**src/rtl/virtual_ds2431_io.sv**
```systemverilog
// virtual_ds2431_io: 1-Wire slave bit layer (reset/presence, byte shift in/out) for a DS2431 emulator
module virtual_ds2431_io #(
    parameter int CLK_MHZ = 50
) (
    input  logic       clk,
    input  logic       nRst,
    input  logic       IO_i,
    output logic       IO_o,
    output logic       nBusRst,
    output logic       nODBusRst,
    input  logic       odMode,
    input  logic       nRxTx,
    input  logic       trig,
    input  logic [7:0] sentDat,
    output logic [7:0] receiveDat,
    output logic       done
);
    localparam logic [15:0] STD_RST  = 16'(400 * CLK_MHZ);
    localparam logic [15:0] OD_RST   = 16'(45 * CLK_MHZ);
    localparam logic [15:0] STD_SLOT = 16'(30 * CLK_MHZ);
    localparam logic [15:0] OD_SLOT  = 16'(3 * CLK_MHZ);
    localparam logic [15:0] STD_PW   = 16'(15 * CLK_MHZ);
    localparam logic [15:0] OD_PW    = 16'(2 * CLK_MHZ);
    localparam logic [15:0] STD_PD   = 16'(120 * CLK_MHZ);
    localparam logic [15:0] OD_PD    = 16'(10 * CLK_MHZ);

    typedef enum logic [2:0] {IDLE, LOW, WAIT_HIGH, PRES_WAIT, PRES_DRIVE} stateT;

    stateT       state, nextState;
    logic        ioMeta, ioSync, ioPrev, timing, armed, slotOd, slotTx, presOd;
    logic [15:0] lowTimer, cnt, slotT, presWaitT, presDrvT;
    logic [2:0]  bitCnt;
    logic [7:0]  shReg;
    logic        fall, rise, masterFall, stdRst, odRst, busRst, bitDone;

    // Pad drive, master-edge qualification, reset classification at bus rise, next state
    always_comb begin
        IO_o       = !(state == PRES_DRIVE || (state == LOW && slotTx && !shReg[0]));
        fall       = ioPrev & ~ioSync;
        rise       = ~ioPrev & ioSync;
        masterFall = fall && IO_o && state != PRES_WAIT && state != PRES_DRIVE;
        stdRst     = rise && timing && lowTimer >= STD_RST;
        odRst      = rise && timing && !stdRst && odMode && lowTimer >= OD_RST;
        busRst     = stdRst || odRst;
        slotT      = slotOd ? OD_SLOT : STD_SLOT;
        presWaitT  = presOd ? OD_PW : STD_PW;
        presDrvT   = presOd ? OD_PD : STD_PD;
        bitDone    = state == LOW && cnt == slotT - 16'd1;
        nextState  = state;
        if (busRst)
            nextState = PRES_WAIT;
        else
            case (state)
                IDLE:       nextState = (masterFall && armed && !done) ? LOW : IDLE;
                LOW:        nextState = !trig ? IDLE : bitDone ? WAIT_HIGH : LOW;
                WAIT_HIGH:  nextState = (!trig || ioSync) ? IDLE : WAIT_HIGH;
                PRES_WAIT:  nextState = (cnt == presWaitT - 16'd1) ? PRES_DRIVE : PRES_WAIT;
                PRES_DRIVE: nextState = (cnt == presDrvT - 16'd1) ? IDLE : PRES_DRIVE;
                default:    nextState = IDLE;
            endcase
    end

    // State register
    always_ff @(posedge clk) begin
        if (nRst)
            state <= IDLE;
        else
            state <= nextState;
    end

    // Bus synchronizer, low/slot timers, reset pulses and byte shift register
    always_ff @(posedge clk) begin
        if (nRst) begin
            ioMeta     <= 1'b1;
            ioSync     <= 1'b1;
            ioPrev     <= 1'b1;
            cnt        <= '0;
            timing     <= 1'b0;
            lowTimer   <= '0;
            nBusRst    <= 1'b1;
            nODBusRst  <= 1'b1;
            presOd     <= 1'b0;
            slotOd     <= 1'b0;
            slotTx     <= 1'b0;
            armed      <= 1'b0;
            bitCnt     <= '0;
            shReg      <= '0;
            receiveDat <= '0;
            done       <= 1'b0;
        end else begin
            ioMeta    <= IO_i;
            ioSync    <= ioMeta;
            ioPrev    <= ioSync;
            cnt       <= (nextState != state) ? '0 : (cnt == 16'hFFFF) ? cnt : cnt + 16'd1;
            timing    <= masterFall ? 1'b1 : rise ? 1'b0 : timing;
            lowTimer  <= masterFall ? 16'd1 :
                         (timing && !ioSync && lowTimer != 16'hFFFF) ? lowTimer + 16'd1 : lowTimer;
            nBusRst   <= !stdRst;
            nODBusRst <= !odRst;
            if (busRst) begin
                presOd <= odRst;
                bitCnt <= '0;
                done   <= 1'b0;
                armed  <= 1'b0;
            end else if (!trig) begin
                done  <= 1'b0;
                armed <= 1'b0;
            end else if (state == IDLE && !done && !armed) begin
                armed  <= 1'b1;
                shReg  <= sentDat;
                bitCnt <= '0;
            end else if (state == IDLE && nextState == LOW) begin
                slotOd <= odMode;
                slotTx <= nRxTx;
            end else if (bitDone) begin
                shReg  <= {ioSync, shReg[7:1]};
                bitCnt <= bitCnt + 3'd1;
                if (bitCnt == 3'd7) begin
                    done  <= 1'b1;
                    armed <= 1'b0;
                    if (!slotTx)
                        receiveDat <= {ioSync, shReg[7:1]};
                end
            end
        end
    end
endmodule

```
**config.mk**
```make
export PLATFORM = ihp-sg13g2
export DESIGN_NAME = virtual_ds2431_io
export DESIGN_NICKNAME = d
export VERILOG_FILES = /design/src/rtl/virtual_ds2431_io.sv
export SDC_FILE = /design/constraint.sdc
export NUM_CORES = 1
export LEC_CHECK = 0
export ABC_CLOCK_PERIOD_IN_PS = 1700
export BUFFER_PORTS_ARGS = -buffer_cell sg13g2_buf_2
export CORE_ASPECT_RATIO = 1.2
export CORE_UTILIZATION = 35
export DETAILED_ROUTE_END_ITERATION = 12
export PLACE_DENSITY = 0.62
export SYNTH_ARGS = -nofsm -noshare
export SYNTH_HDL_FRONTEND = slang
export SYNTH_SLANG_ARGS = --single-unit
```
**constraint.sdc**
```tcl
create_clock -name clk -period 1.7 [get_ports clk]
set_clock_uncertainty 0.15 [all_clocks]
set_input_delay 0 -clock clk [delete_from_list [all_inputs] [get_ports clk]]
set_output_delay 0 -clock clk [all_outputs]
set_load 0.05 [all_outputs]
```
==> results of run 1 <==
[cell type report]
class                   count  area [sq um]  share of cell area [%]
inverters                  19           105                    1.18
flip-flops and latches     65          3190                    35.6
clock inverters            15          81.6                   0.912
clock buffers              17           749                    8.37
repair buffers             91           958                    10.7
multi-input cells         306          3400                    38.0
tie cells                  65           472                    5.27
[layout by cell type (no fill, tap or decap), types with 12 or more instances in the layout]
| master | netlist | layout |
|---|---|---|
| sg13g2_inv_1 | 19 | 33 |
| sg13g2_buf_2 | 1 | 30 |
| sg13g2_dfrbpq_1 | 65 | 64 |
| sg13g2_nor2_1 | 39 | 39 |
| sg13g2_nand2_1 | 28 | 28 |
| sg13g2_tiehi | 1 | 65 |
| sg13g2_nand2b_1 | 25 | 25 |
| sg13g2_buf_16 | 0 | 16 |
| sg13g2_nor4_2 | 13 | 24 |
| sg13g2_dlygate4sd3_1 | 0 | 14 |
| sg13g2_buf_1 | 8 | 36 |
| sg13g2_a21oi_1 | 30 | 28 |
| sg13g2_nand4_1 | 21 | 21 |
| sg13g2_nand3_1 | 12 | 12 |
| sg13g2_o21ai_1 | 16 | 16 |
[power by group through the flow]
stage          logic [mW]  registers (mW)  clock network, mW
6_report            0.167            2.11               2.01
5_1_grt             0.186            2.11               2.12
4_1_cts             0.161            2.11               2.05
3_5_place_dp        0.139            2.13                  0
3_3_place_gp        0.137            2.13                  0
2_1_floorplan       0.100            2.12                  0
[worst max-delay path: cells and delay by family (launching register included)]
| kind | cells | cell delay [ns] |
|---|---|---|
| flops | 1 | 0.17 |
| simple gates | 4 | 0.64 |
| compound gates | 3 | 0.40 |
| buf+inv | 2 | 0.23 |
[registers in the layout, indices dropped and copies added (netlist names)]
register and count:
slotOd 1, cnt 16, lowTimer 16, slotTx 1
receiveDat 8, bitCnt 3, done 1, nODBusRst 1
presOd 1, armed 1, ioSync 1, nBusRst 1
shReg 8, ioPrev 1, timing 1, ioMeta 1
state 3
[cell usage after synthesis (9+ instances only)]
cell / n / area (sq um)
sg13g2_dfrbpq_1: 65 / 3180
sg13g2_nor2_1: 39 / 283
sg13g2_a21oi_1: 30 / 272
sg13g2_nand2_1: 28 / 203
sg13g2_nand2b_1: 25 / 227
sg13g2_nand4_1: 21 / 229
sg13g2_inv_1: 19 / 103
sg13g2_nor4_1: 16 / 174
sg13g2_o21ai_1: 16 / 145
sg13g2_nor4_2: 13 / 283
sg13g2_nand3_1: 12 / 109
sg13g2_xnor2_1: 11 / 160
sg13g2_xor2_1: 11 / 160
sg13g2_a21oi_2: 9 / 131
sg13g2_mux2_1: 9 / 163
[path summary, 6_finish.rpt]
| path | slack [ns] | cells past startpoint | from | to |
|---|---|---|---|---|
| setup / recovery | -0.009 | 9 | lowTimer[7] | receiveDat[0] |
| hold / removal | 0.09 | 3 | nRst | lowTimer[0] |
| setup reg to reg | -0.009 | 9 | lowTimer[7] | receiveDat[0] |
| hold reg to reg | 0.13 | 1 | ioMeta | ioSync |
[per-layer routing]
metal	up-vias	global-route usage [%]	routed length, um
Metal1	1752	-	-
Metal2	1430	16.0	7370
Metal3	42	7.88	4650
Metal4	0	0	171
Metal5	-	0	0
[repair_timing]
action                     CTS  global route
hold buffers                14             0
pin swaps                    2            21
resized for setup            4            19
setup buffers                1             1
hold endpoints to repair    27             0
setup endpoints to repair   20            39
[stage by stage]
step / worst slack (ns) / util, % / instances
global route: -0.105 / 48.1 / 578
finish: -0.00922 / 48.1 / 578
CTS: 0.000900 / 47.3 / 577
detailed placement: -0.0368 / 41.4 / 530
floorplan: 0.0200 / - / 470
global placement: -0.00978 / 41.4 / 530
[kinds of logic after synthesis]
kind of cell,Yosys count,share of synthesized area (%)
and+or+nand+nor,212,31.8
DFF,65,47.3
AOI/OAI and AO/OA,63,9.58
buffers and inverters,34,4.09
xor gates and xnor gates,22,4.74
muxes,9,2.42
other,1,0.108
==> Implementation_results.wiki, run 1 <==
{| class="wikitable"
! Metric !! Value
|-
| Clock Path Buffers || 2
|-
| Count of final setup violators || 5
|-
| Num CTS Buffers || 17
|-
| Slew at the pin with the worst max-slew slack || 0.249 ns
|-
| Hpwl dp || 9140 um
|-
| Gate power share || 3.9%
|-
| Largest fanout of any net on the critical path || 6
|-
| Cell breakdown of the critical path || or4_1 -> a221oi_1 -> and3_1 -> o21ai_1 -> nor4_2 -> buf_4 -> buf_8 -> nand2b_1 -> a21oi_2
|-
| Number of clock sinks || 65
|-
| Max-fanout violation count || 1
|-
| Switching power summed over all nets || 685 uW
|-
| Vias per inst || 5.58
|-
| Number of nets in the layout || 579
|-
| Routed length per instance || 21.1 um
|-
| VDD IR max || 19.2 mV
|-
| Reported max-cap violation count || 0
|-
| Combined global-route utilization of all metal layers || 5.71%
|-
| Post-synth top flop || sg13g2_dfrbpq_1
|-
| Pin count of the biggest net entering global routing || 17
|-
| Routability cong. || 0.461
|-
| Tapcells inserted || 0
|-
| Final worst setup slack || -0.00922 ns
|-
| Count of antenna-violating nets left after detailed routing || 0
|-
| Horiz. Die Dim || 162 um
|-
| Proportion of synthesized chip area in sequential cells || 47.3%
|-
| Area added between synthesis and finish || 32.9%
|-
| Violations in the final reports || fanout limit, setup timing
|-
| Worst hold slack across all endpoints || 0.0876 ns
|-
| Starting utilization of the core area || 36.2%
|-
| Y dimension of the die || 187 um
|-
| Yosys Warn Count || 1
|-
| Worst endpoint required time || 1.71 ns
|-
| Global-route wire length before repair || 20,100 um
|-
| Clk pwr share || 46.9%
|-
| Average instance area after synthesis || 16.6 sq um
|-
| DRT iter0 DRCs || 206
|-
| Type of the tightest min-delay check || in -> reg
|-
| Power density of the placed cells || 479 nW/um^2
|-
| Filler Cell Count || 1,087
|-
| CTS H-Tree Depth || 4
|-
| Number of failing hold endpoints at the final stage || 0
|-
| Global route overflow || 0
|-
| Final Cell Area || 8960 sq um
|-
| Reported leakage power || 653 nW
|-
| Maximum frequency from static timing analysis || 0.585 GHz
|-
| Initial DRT Pass Iterations || 4
|-
| Setup repair after global routing missed its margin || true
|-
| Net Sw Frac || 16.0%
|-
| Post-synthesis cell area || 6740 sq um
|-
| Endpoint class of the critical path || register
|-
| Number of global-route vias before repair || 3,339
|-
| Delay of the slowest cell on the worst path || 0.21 ns
|-
| Post-detailed-route DRC marker count || 0
|-
| Flip-flop and latch count after synthesis || 65
|-
| Final number of max-transition violations || 0
|-
| Signal arrival time at the worst endpoint || 1.72 ns
|-
| Ratio of cells with drive above 1 in the final layout || 19.4%
|-
| Total chip power || 4.29 mW
|-
| Clock transition at the registers of the reported paths || 0.03 ns
|-
| Count of port buffers added during placement || 25
|-
| Standard cell area after detailed placement || 7710 sq um
|-
| TritonCTS clock tree || done
|-
| Sequential Power Share || 49.2%
|-
| Area of the placeable core || 18,600 sq um
|-
| Type of origin of the critical path || register
|-
| Gate Count Post-Synth || 406
|-
| Drt total wl || 12,200 um
|-
| Final critical-path required period || 1.71 ns
|-
| Worst Setup Path Type || reg -> reg
|-
| Clock root buffer master || sg13g2_buf_8
|-
| Total I/O pin count || 26
|-
| Antenna violations before repair || 0
|-
| Count of vias placed by the detailed router || 3,224
|-
| Clock latency on the worst-skew pair || 0.29 ns
|-
| Row count || 39
|-
| Slowest cell on crit path || sg13g2_or4_1
|-
| Number of distinct standard cells referenced by the synthesized netlist || 37
|-
| Total Die Area || 30,200 sq um
|-
| Int Power || 3.60 mW
|-
| Final period utilization || 101%
|-
| Antenna Diode Count || 0
|-
| Total Negative Setup Slacks || -0.0243 ns
|-
| Run status || finished with violations
|-
| Relative max-transition margin || 90.1%
|}
Power figures use the tool's default switching activity.
==> inputs of run 2 (changes only) <==
CORE_MARGIN = 18   (was not set)
==> Implementation_results.wiki, run 2 (synthesis results as in run 1) <==
{| class="wikitable"
! Metric !! Value
|-
| Run status || finished with violations
|-
| Violations in the final reports || fanout limit
|-
| Total Die Area || 30,600 sq um (+1.2%)
|-
| Standard cell area after detailed placement || 7710 sq um (about the same)
|-
| Reported leakage power || 647 nW (-0.97%)
|-
| Routed length per instance || 21.4 um (+1.4%)
|-
| Count of vias placed by the detailed router || 3,282 (+1.8%)
|-
| Antenna violations before repair || 0 (unchanged)
|-
| Slew at the pin with the worst max-slew slack || 0.283 ns (+0.0342 ns)
|-
| Pin count of the biggest net entering global routing || 17 (unchanged)
|-
| CTS H-Tree Depth || 4 (unchanged)
|-
| Flop2flop setup slack || 0.002 ns (about the same)
|-
| R2r endpoint || cnt[8]
|-
| Clock transition at the registers of the reported paths || 0.03 ns (about the same)
|-
| Dpl ws || -0.0288 ns (+0.00799 ns)
|-
| Leading cell type in the layout, fill and taps excluded || sg13g2_tiehi
|-
| Worst setup path endpoint || cnt[8]
|-
| Post-route insts no fill || 592 (+2.4%)
|-
| Clock latency on the worst-skew pair || 0.30 ns (about the same)
|-
| Count of final setup violators || 0 (-5)
|-
| Number of clock sinks || 65 (unchanged)
|-
| Global route overflow || 0 (unchanged)
|-
| Initial DRT Pass Iterations || 4 (unchanged)
|-
| Area added between synthesis and finish || 34.4%
|-
| Endpoint class of the critical path || register
|-
| Starting utilization of the core area || 36.2% (unchanged)
|-
| Routability cong. || 0.475 (+3.0%)
|-
| Max-fanout violation count || 1 (unchanged)
|-
| Delay of the slowest cell on the worst path || 0.19 ns (-0.02 ns)
|-
| Setup repair after global routing missed its margin || true
|-
| Final period utilization || 99.9% (-0.66 points)
|-
| Maximum frequency from static timing analysis || 0.589 GHz (+0.66%)
|-
| Clock root buffer master || sg13g2_buf_8
|-
| Top cell by count, worst path || sg13g2_nor4_2
|-
| Row count || 39 (unchanged)
|-
| Startpoint of the worst-slack reg-to-reg timing path || cnt[11]
|-
| Combined global-route utilization of all metal layers || 5.86% (+0.15 points)
|-
| Final number of max-transition violations || 0 (unchanged)
|-
| Metal3 layer wire length in the routed design || 4530 um (-2.7%)
|-
| DRT iter0 DRCs || 192 (-6.8%)
|-
| Commonest non-fill, non-tap cells in the layout || sg13g2_tiehi, sg13g2_dfrbpq_1, sg13g2_buf_1, sg13g2_nor2_1
|-
| Vias per inst || 5.54 (-0.61%)
|-
| Worst Setup Path Type || reg -> reg
|-
| Horiz. Die Dim || 163 um (+0.62%)
|-
| Area of the placeable core || 18,600 sq um (unchanged)
|-
| Metal4 layer wire length in the routed design || 420 um (+150%)
|-
| Total chip power || 4.29 mW (about the same)
|-
| Y dimension of the die || 188 um (+0.53%)
|-
| Number of global-route vias before repair || 3,361 (+0.66%)
|-
| Antenna Diode Count || 0 (unchanged)
|-
| Global-route wire length before repair || 20,700 um (+3.1%)
|-
| Slowest cell on crit path || sg13g2_dfrbpq_2
|-
| Reported max-cap violation count || 0 (unchanged)
|-
| Cell breakdown of the critical path || nor4_2 -> nand3b_1 -> buf_1 -> buf_1 -> buf_1 -> nor4_2 -> nor4_2 -> a21o_2 -> buf_8 -> nor4_2
|-
| VDD IR max || 7.33 mV (-62%)
|-
| Ratio of cells with drive above 1 in the final layout || 19.1% (-0.29 points)
|-
| Num CTS Buffers || 17 (unchanged)
|-
| Signal arrival time at the worst endpoint || 1.70 ns (-0.02 ns)
|-
| Final critical-path required period || 1.70 ns (-0.0113 ns)
|-
| Wire length on Metal2 || 7720 um (+4.7%)
|-
| Hpwl dp || 9390 um (+2.7%)
|-
| Power density of the placed cells || 474 nW/um^2 (-1.1%)
|-
| Largest fanout of any net on the critical path || 8 (+2)
|-
| Clock Path Buffers || 2 (unchanged)
|-
| Cell count of the worst reg-to-reg path || 10 (+1)
|-
| Worst endpoint required time || 1.70 ns (about the same)
|-
| TritonCTS clock tree || done
|-
| Start point of the critical path || cnt[11]
|-
| Tapcells inserted || 0 (unchanged)
|-
| Count of antenna-violating nets left after detailed routing || 0 (unchanged)
|-
| Registers with the most flip-flops || cnt: 16 flops, lowTimer: 16 flops
|-
| Type of origin of the critical path || register
|-
| Final Core Density || 48.6% (+0.53 points)
|-
| Worst hold slack across all endpoints || 0.120 ns (+0.0321 ns)
|-
| Type of the tightest min-delay check || in -> reg
|-
| Count of port buffers added during placement || 25 (unchanged)
|-
| Total I/O pin count || 26 (unchanged)
|-
| Post-detailed-route DRC marker count || 0 (unchanged)
|-
| Final Cell Area || 9050 sq um (+1.1%)
|-
| Final worst setup slack || 0.00207 ns (+0.0113 ns)
|-
| Drt total wl || 12,700 um (+3.9%)
|-
| Relative max-transition margin || 88.7% (-1.4 points)
|-
| Placed instance count || 533 (+0.57%)
|-
| Number of failing hold endpoints at the final stage || 0 (unchanged)
|-
| Number of nets in the layout || 593 (+2.4%)
|-
| Total Negative Setup Slacks || 0 ns (+0.0243 ns)
|}
==> run 2: cell types whose count changed in the layout (fill, tap and decap cells not counted) <==
| cell | delta |
|---|---|
| sg13g2_inv_1 | +1 |
| sg13g2_nand2_1 | -1 |
| sg13g2_inv_2 | -1 |
| sg13g2_buf_8 | +1 |
| sg13g2_buf_2 | +4 |
| sg13g2_nand2_2 | +1 |
| sg13g2_buf_4 | -4 |
| sg13g2_buf_1 | +13 |
==> run 2: metal layers <==
| metal | track usage, % | up-vias | part of all wire [%] |
|---|---|---|---|
| Metal3 | 8.25 | 71 | 36 |
| Metal2 | 16.0 | 1432 | 61 |
| Metal5 | 0 | - | 0 |
| Metal1 | - | 1779 | - |
| Metal4 | 0 | 0 | 3.3 |
==> run 2: critical path: cells and delay by family (launching register included) <==
kind | cells | cell delay, ns
compound gates | 1 | 0.17
buf+inv | 4 | 0.38
flops | 1 | 0.19
simple gates | 5 | 0.66
==> run 2: where the power goes <==
part | internal [mW] | switching (mW)
clock network | 1.43 | 0.572
registers | 2.09 | 0.0174
logic | 0.0819 | 0.0923
total | 3.60 | 0.682
==> run 2: repair_timing <==
| action | CTS | global route |
|---|---|---|
| hold buffers | 14 | 0 |
| pin swaps | 6 | 26 |
| gates resized for setup | 1 | 25 |
| endpoints found under the hold margin | 29 | 0 |
| setup buffers | 6 | 9 |
| setup endpoints to repair | 20 | 44 |
==> run 2: worst min path at each step <==
stage / slack, ns / depth (start not counted) / from / to
final: 0.12 / 4 / nRxTx / slotTx
after global routing: 0.11 / 4 / nRxTx / slotTx
after CTS: 0.12 / 4 / nRxTx / slotTx
after detailed placement: 0.02 / 2 / IO_i / ioMeta
after global placement: 0.02 / 2 / IO_i / ioMeta
after floorplan: -0.05 / 2 / trig / done
==> run 2: cell type report <==
cell class / instances / area [sq um]
fillers: 1105 / 9560
inverters: 19 / 103
repair buffers: 105 / 1050
multi-input cells: 306 / 3410
tie cells: 65 / 472
clock inverters: 15 / 81.6
clock buffers: 17 / 749
flip-flops and latches: 65 / 3190
==> inputs of run 3 (changes only) <==
GPL_TIMING_DRIVEN = 0   (was not set)
==> Implementation_results.wiki, run 3 (synthesis results as in run 1) <==
{| class="wikitable"
! Metric !! Value
|-
| Hpwl dp || 8800 um (-6.3%)
|-
| Registers with the most flip-flops || cnt: 16 flops, lowTimer: 16 flops
|-
| Violations in the final reports || fanout limit, setup timing
|-
| CTS H-Tree Depth || 4 (unchanged)
|-
| Final critical-path required period || 1.75 ns (+0.0524 ns)
|-
| Final period utilization || 103% (+3.1 points)
|-
| Total chip power || 4.32 mW (+0.78%)
|-
| R2r endpoint || cnt[7]
|-
| Number of failing hold endpoints at the final stage || 0 (unchanged)
|-
| Flop2flop setup slack || -0.05 ns (-0.05 ns)
|-
| Worst setup path endpoint || cnt[7]
|-
| Number of global-route vias before repair || 3,410 (+1.5%)
|-
| Worst endpoint required time || 1.70 ns (about the same)
|-
| Count of vias placed by the detailed router || 3,351 (+2.1%)
|-
| Drt total wl || 13,200 um (+4.4%)
|-
| Worst Setup Path Type || reg -> reg
|-
| Power density of the placed cells || 458 nW/um^2 (-3.2%)
|-
| TritonCTS clock tree || done
|-
| Global route overflow || 0 (unchanged)
|-
| Number of clock sinks || 65 (unchanged)
|-
| Routability cong. || 0.468 (-1.5%)
|-
| Commonest non-fill, non-tap cells in the layout || sg13g2_tiehi, sg13g2_buf_1, sg13g2_dfrbpq_1, sg13g2_nor2_1, sg13g2_inv_1
|-
| Row count || 39 (unchanged)
|-
| Final worst setup slack || -0.0503 ns (-0.0524 ns)
|-
| Clock root buffer master || sg13g2_buf_8
|-
| Endpoint class of the critical path || register
|-
| Run status || finished with violations
|-
| Relative max-transition margin || 89.4% (+0.66 points)
|-
| Num CTS Buffers || 17 (unchanged)
|-
| Area added between synthesis and finish || 39.9%
|-
| Tapcells inserted || 0 (unchanged)
|-
| Final Cell Area || 9430 sq um (+4.1%)
|-
| Clock Path Buffers || 2 (unchanged)
|-
| Number of nets in the layout || 606 (+2.2%)
|-
| Count of antenna-violating nets left after detailed routing || 0 (unchanged)
|-
| Clock transition at the registers of the reported paths || 0.03 ns (about the same)
|-
| Type of origin of the critical path || register
|-
| Reported leakage power || 629 nW (-2.7%)
|-
| Pin count of the biggest net entering global routing || 17 (unchanged)
|-
| Starting utilization of the core area || 36.2% (unchanged)
|-
| VDD IR max || 9.81 mV (+34%)
|-
| Routed length per instance || 21.9 um (+2.2%)
|-
| Vias per inst || 5.54 (about the same)
|-
| Worst hold slack across all endpoints || 0.118 ns (-0.00185 ns)
|-
| Ratio of cells with drive above 1 in the final layout || 22.8% (+3.7 points)
|-
| Post-detailed-route DRC marker count || 0 (unchanged)
|-
| Startpoint of the worst-slack reg-to-reg timing path || lowTimer[7]
|-
| Total Die Area || 30,600 sq um (unchanged)
|-
| Combined global-route utilization of all metal layers || 5.96% (+0.10 points)
|-
| DRT iter0 DRCs || 132 (-31%)
|-
| Type of the tightest min-delay check || in -> reg
|-
| Initial DRT Pass Iterations || 4 (unchanged)
|-
| Horiz. Die Dim || 163 um (unchanged)
|-
| Filler Cell Count || 1,090 (-1.4%)
|-
| Final Core Density || 50.7% (+2.0 points)
|-
| Global-route wire length before repair || 21,200 um (+2.6%)
|-
| Antenna Diode Count || 0 (unchanged)
|-
| Signal arrival time at the worst endpoint || 1.75 ns (+0.05 ns)
|-
| Start point of the critical path || lowTimer[7]
|-
| Total I/O pin count || 26 (unchanged)
|-
| Setup repair after global routing missed its margin || true
|-
| Reported max-cap violation count || 0 (unchanged)
|-
| Leading cell type in the layout, fill and taps excluded || sg13g2_tiehi
|-
| Largest fanout of any net on the critical path || 3 (-5)
|-
| Y dimension of the die || 188 um (unchanged)
|-
| Final number of max-transition violations || 0 (unchanged)
|-
| Maximum frequency from static timing analysis || 0.571 GHz (-3.0%)
|-
| Standard cell area after detailed placement || 7510 sq um (-2.7%)
|-
| Cell count of the worst reg-to-reg path || 11 (+1)
|-
| Count of port buffers added during placement || 24 (-4.0%)
|-
| Max-fanout violation count || 1 (unchanged)
|-
| Clock latency on the worst-skew pair || 0.29 ns (about the same)
|-
| Antenna violations before repair || 0 (unchanged)
|-
| Slew at the pin with the worst max-slew slack || 0.266 ns (-0.0165 ns)
|-
| Area of the placeable core || 18,600 sq um (unchanged)
|-
| Dpl ws || -0.526 ns (-0.498 ns)
|-
| Count of final setup violators || 17 (+17)
|}
## run 3: through the flow
stage | setup TNS, ns | std cells
floorplan | 0 | 470
global placement | -6.60 | 494
detailed placement | -10.01 | 506
CTS | -0.460 | 587
global route | -3.50 | 605
finish | -0.440 | 605
## run 3: cell type report
type	count	area (sq um)	area share [%]
multi-input cells	306	3430	36.3
flip-flops and latches	65	3210	34.0
repair buffers	104	1180	12.5
clock buffers	17	749	7.95
tie cells	65	472	5.00
plain buffers	14	212	2.25
inverters	19	105	1.12
clock inverters	15	81.6	0.866
## run 3: layer usage
metal | up-vias | global-route usage [%] | routed length, um
Metal1 | 1808 | - | -
Metal2 | 1477 | 16.3 | 7950
Metal3 | 64 | 8.28 | 4870
Metal4 | 2 | 0.116 | 408
Metal5 | - | 0 | 3
## run 3: repair_timing
item,in CTS,in global routing
setup buffers,37,20
endpoints found under the hold margin,20,0
pin swaps,32,29
gates resized for setup,39,34
hold buffers,14,0
endpoints found under the setup margin,37,36
## run 3: power breakdown
group	internal [mW]	switching (mW)	total (mW)
Sequential	2.09	0.0196	2.11
Combinational	0.0978	0.0974	0.195
Clock	1.43	0.580	2.01
## run 3: worst min-delay path by stage
| stage | end | cells past startpoint | slack, ns | from |
|---|---|---|---|---|
| 2_1_floorplan | done | 2 | -0.05 | trig |
| 3_3_place_gp | ioMeta | 2 | 0.01 | IO_i |
| 3_5_place_dp | ioMeta | 2 | 0.02 | IO_i |
| 4_1_cts | slotTx | 4 | 0.11 | nRxTx |
| 5_1_grt | slotTx | 4 | 0.12 | nRxTx |
| 6_report | slotTx | 4 | 0.12 | nRxTx |
## run 3: critical path, stage by stage, from the launching register on
cell and delay (ns):
sg13g2_dfrbpq_2 0.18, sg13g2_or4_1 0.22, sg13g2_a221oi_1 0.17, sg13g2_buf_1 0.12
sg13g2_and2_1 0.10, sg13g2_a22oi_1 0.11, sg13g2_a21oi_2 0.09, sg13g2_o21ai_1 0.08
sg13g2_buf_4 0.10, sg13g2_buf_8 0.08, sg13g2_buf_1 0.07, sg13g2_nor4_2 0.13
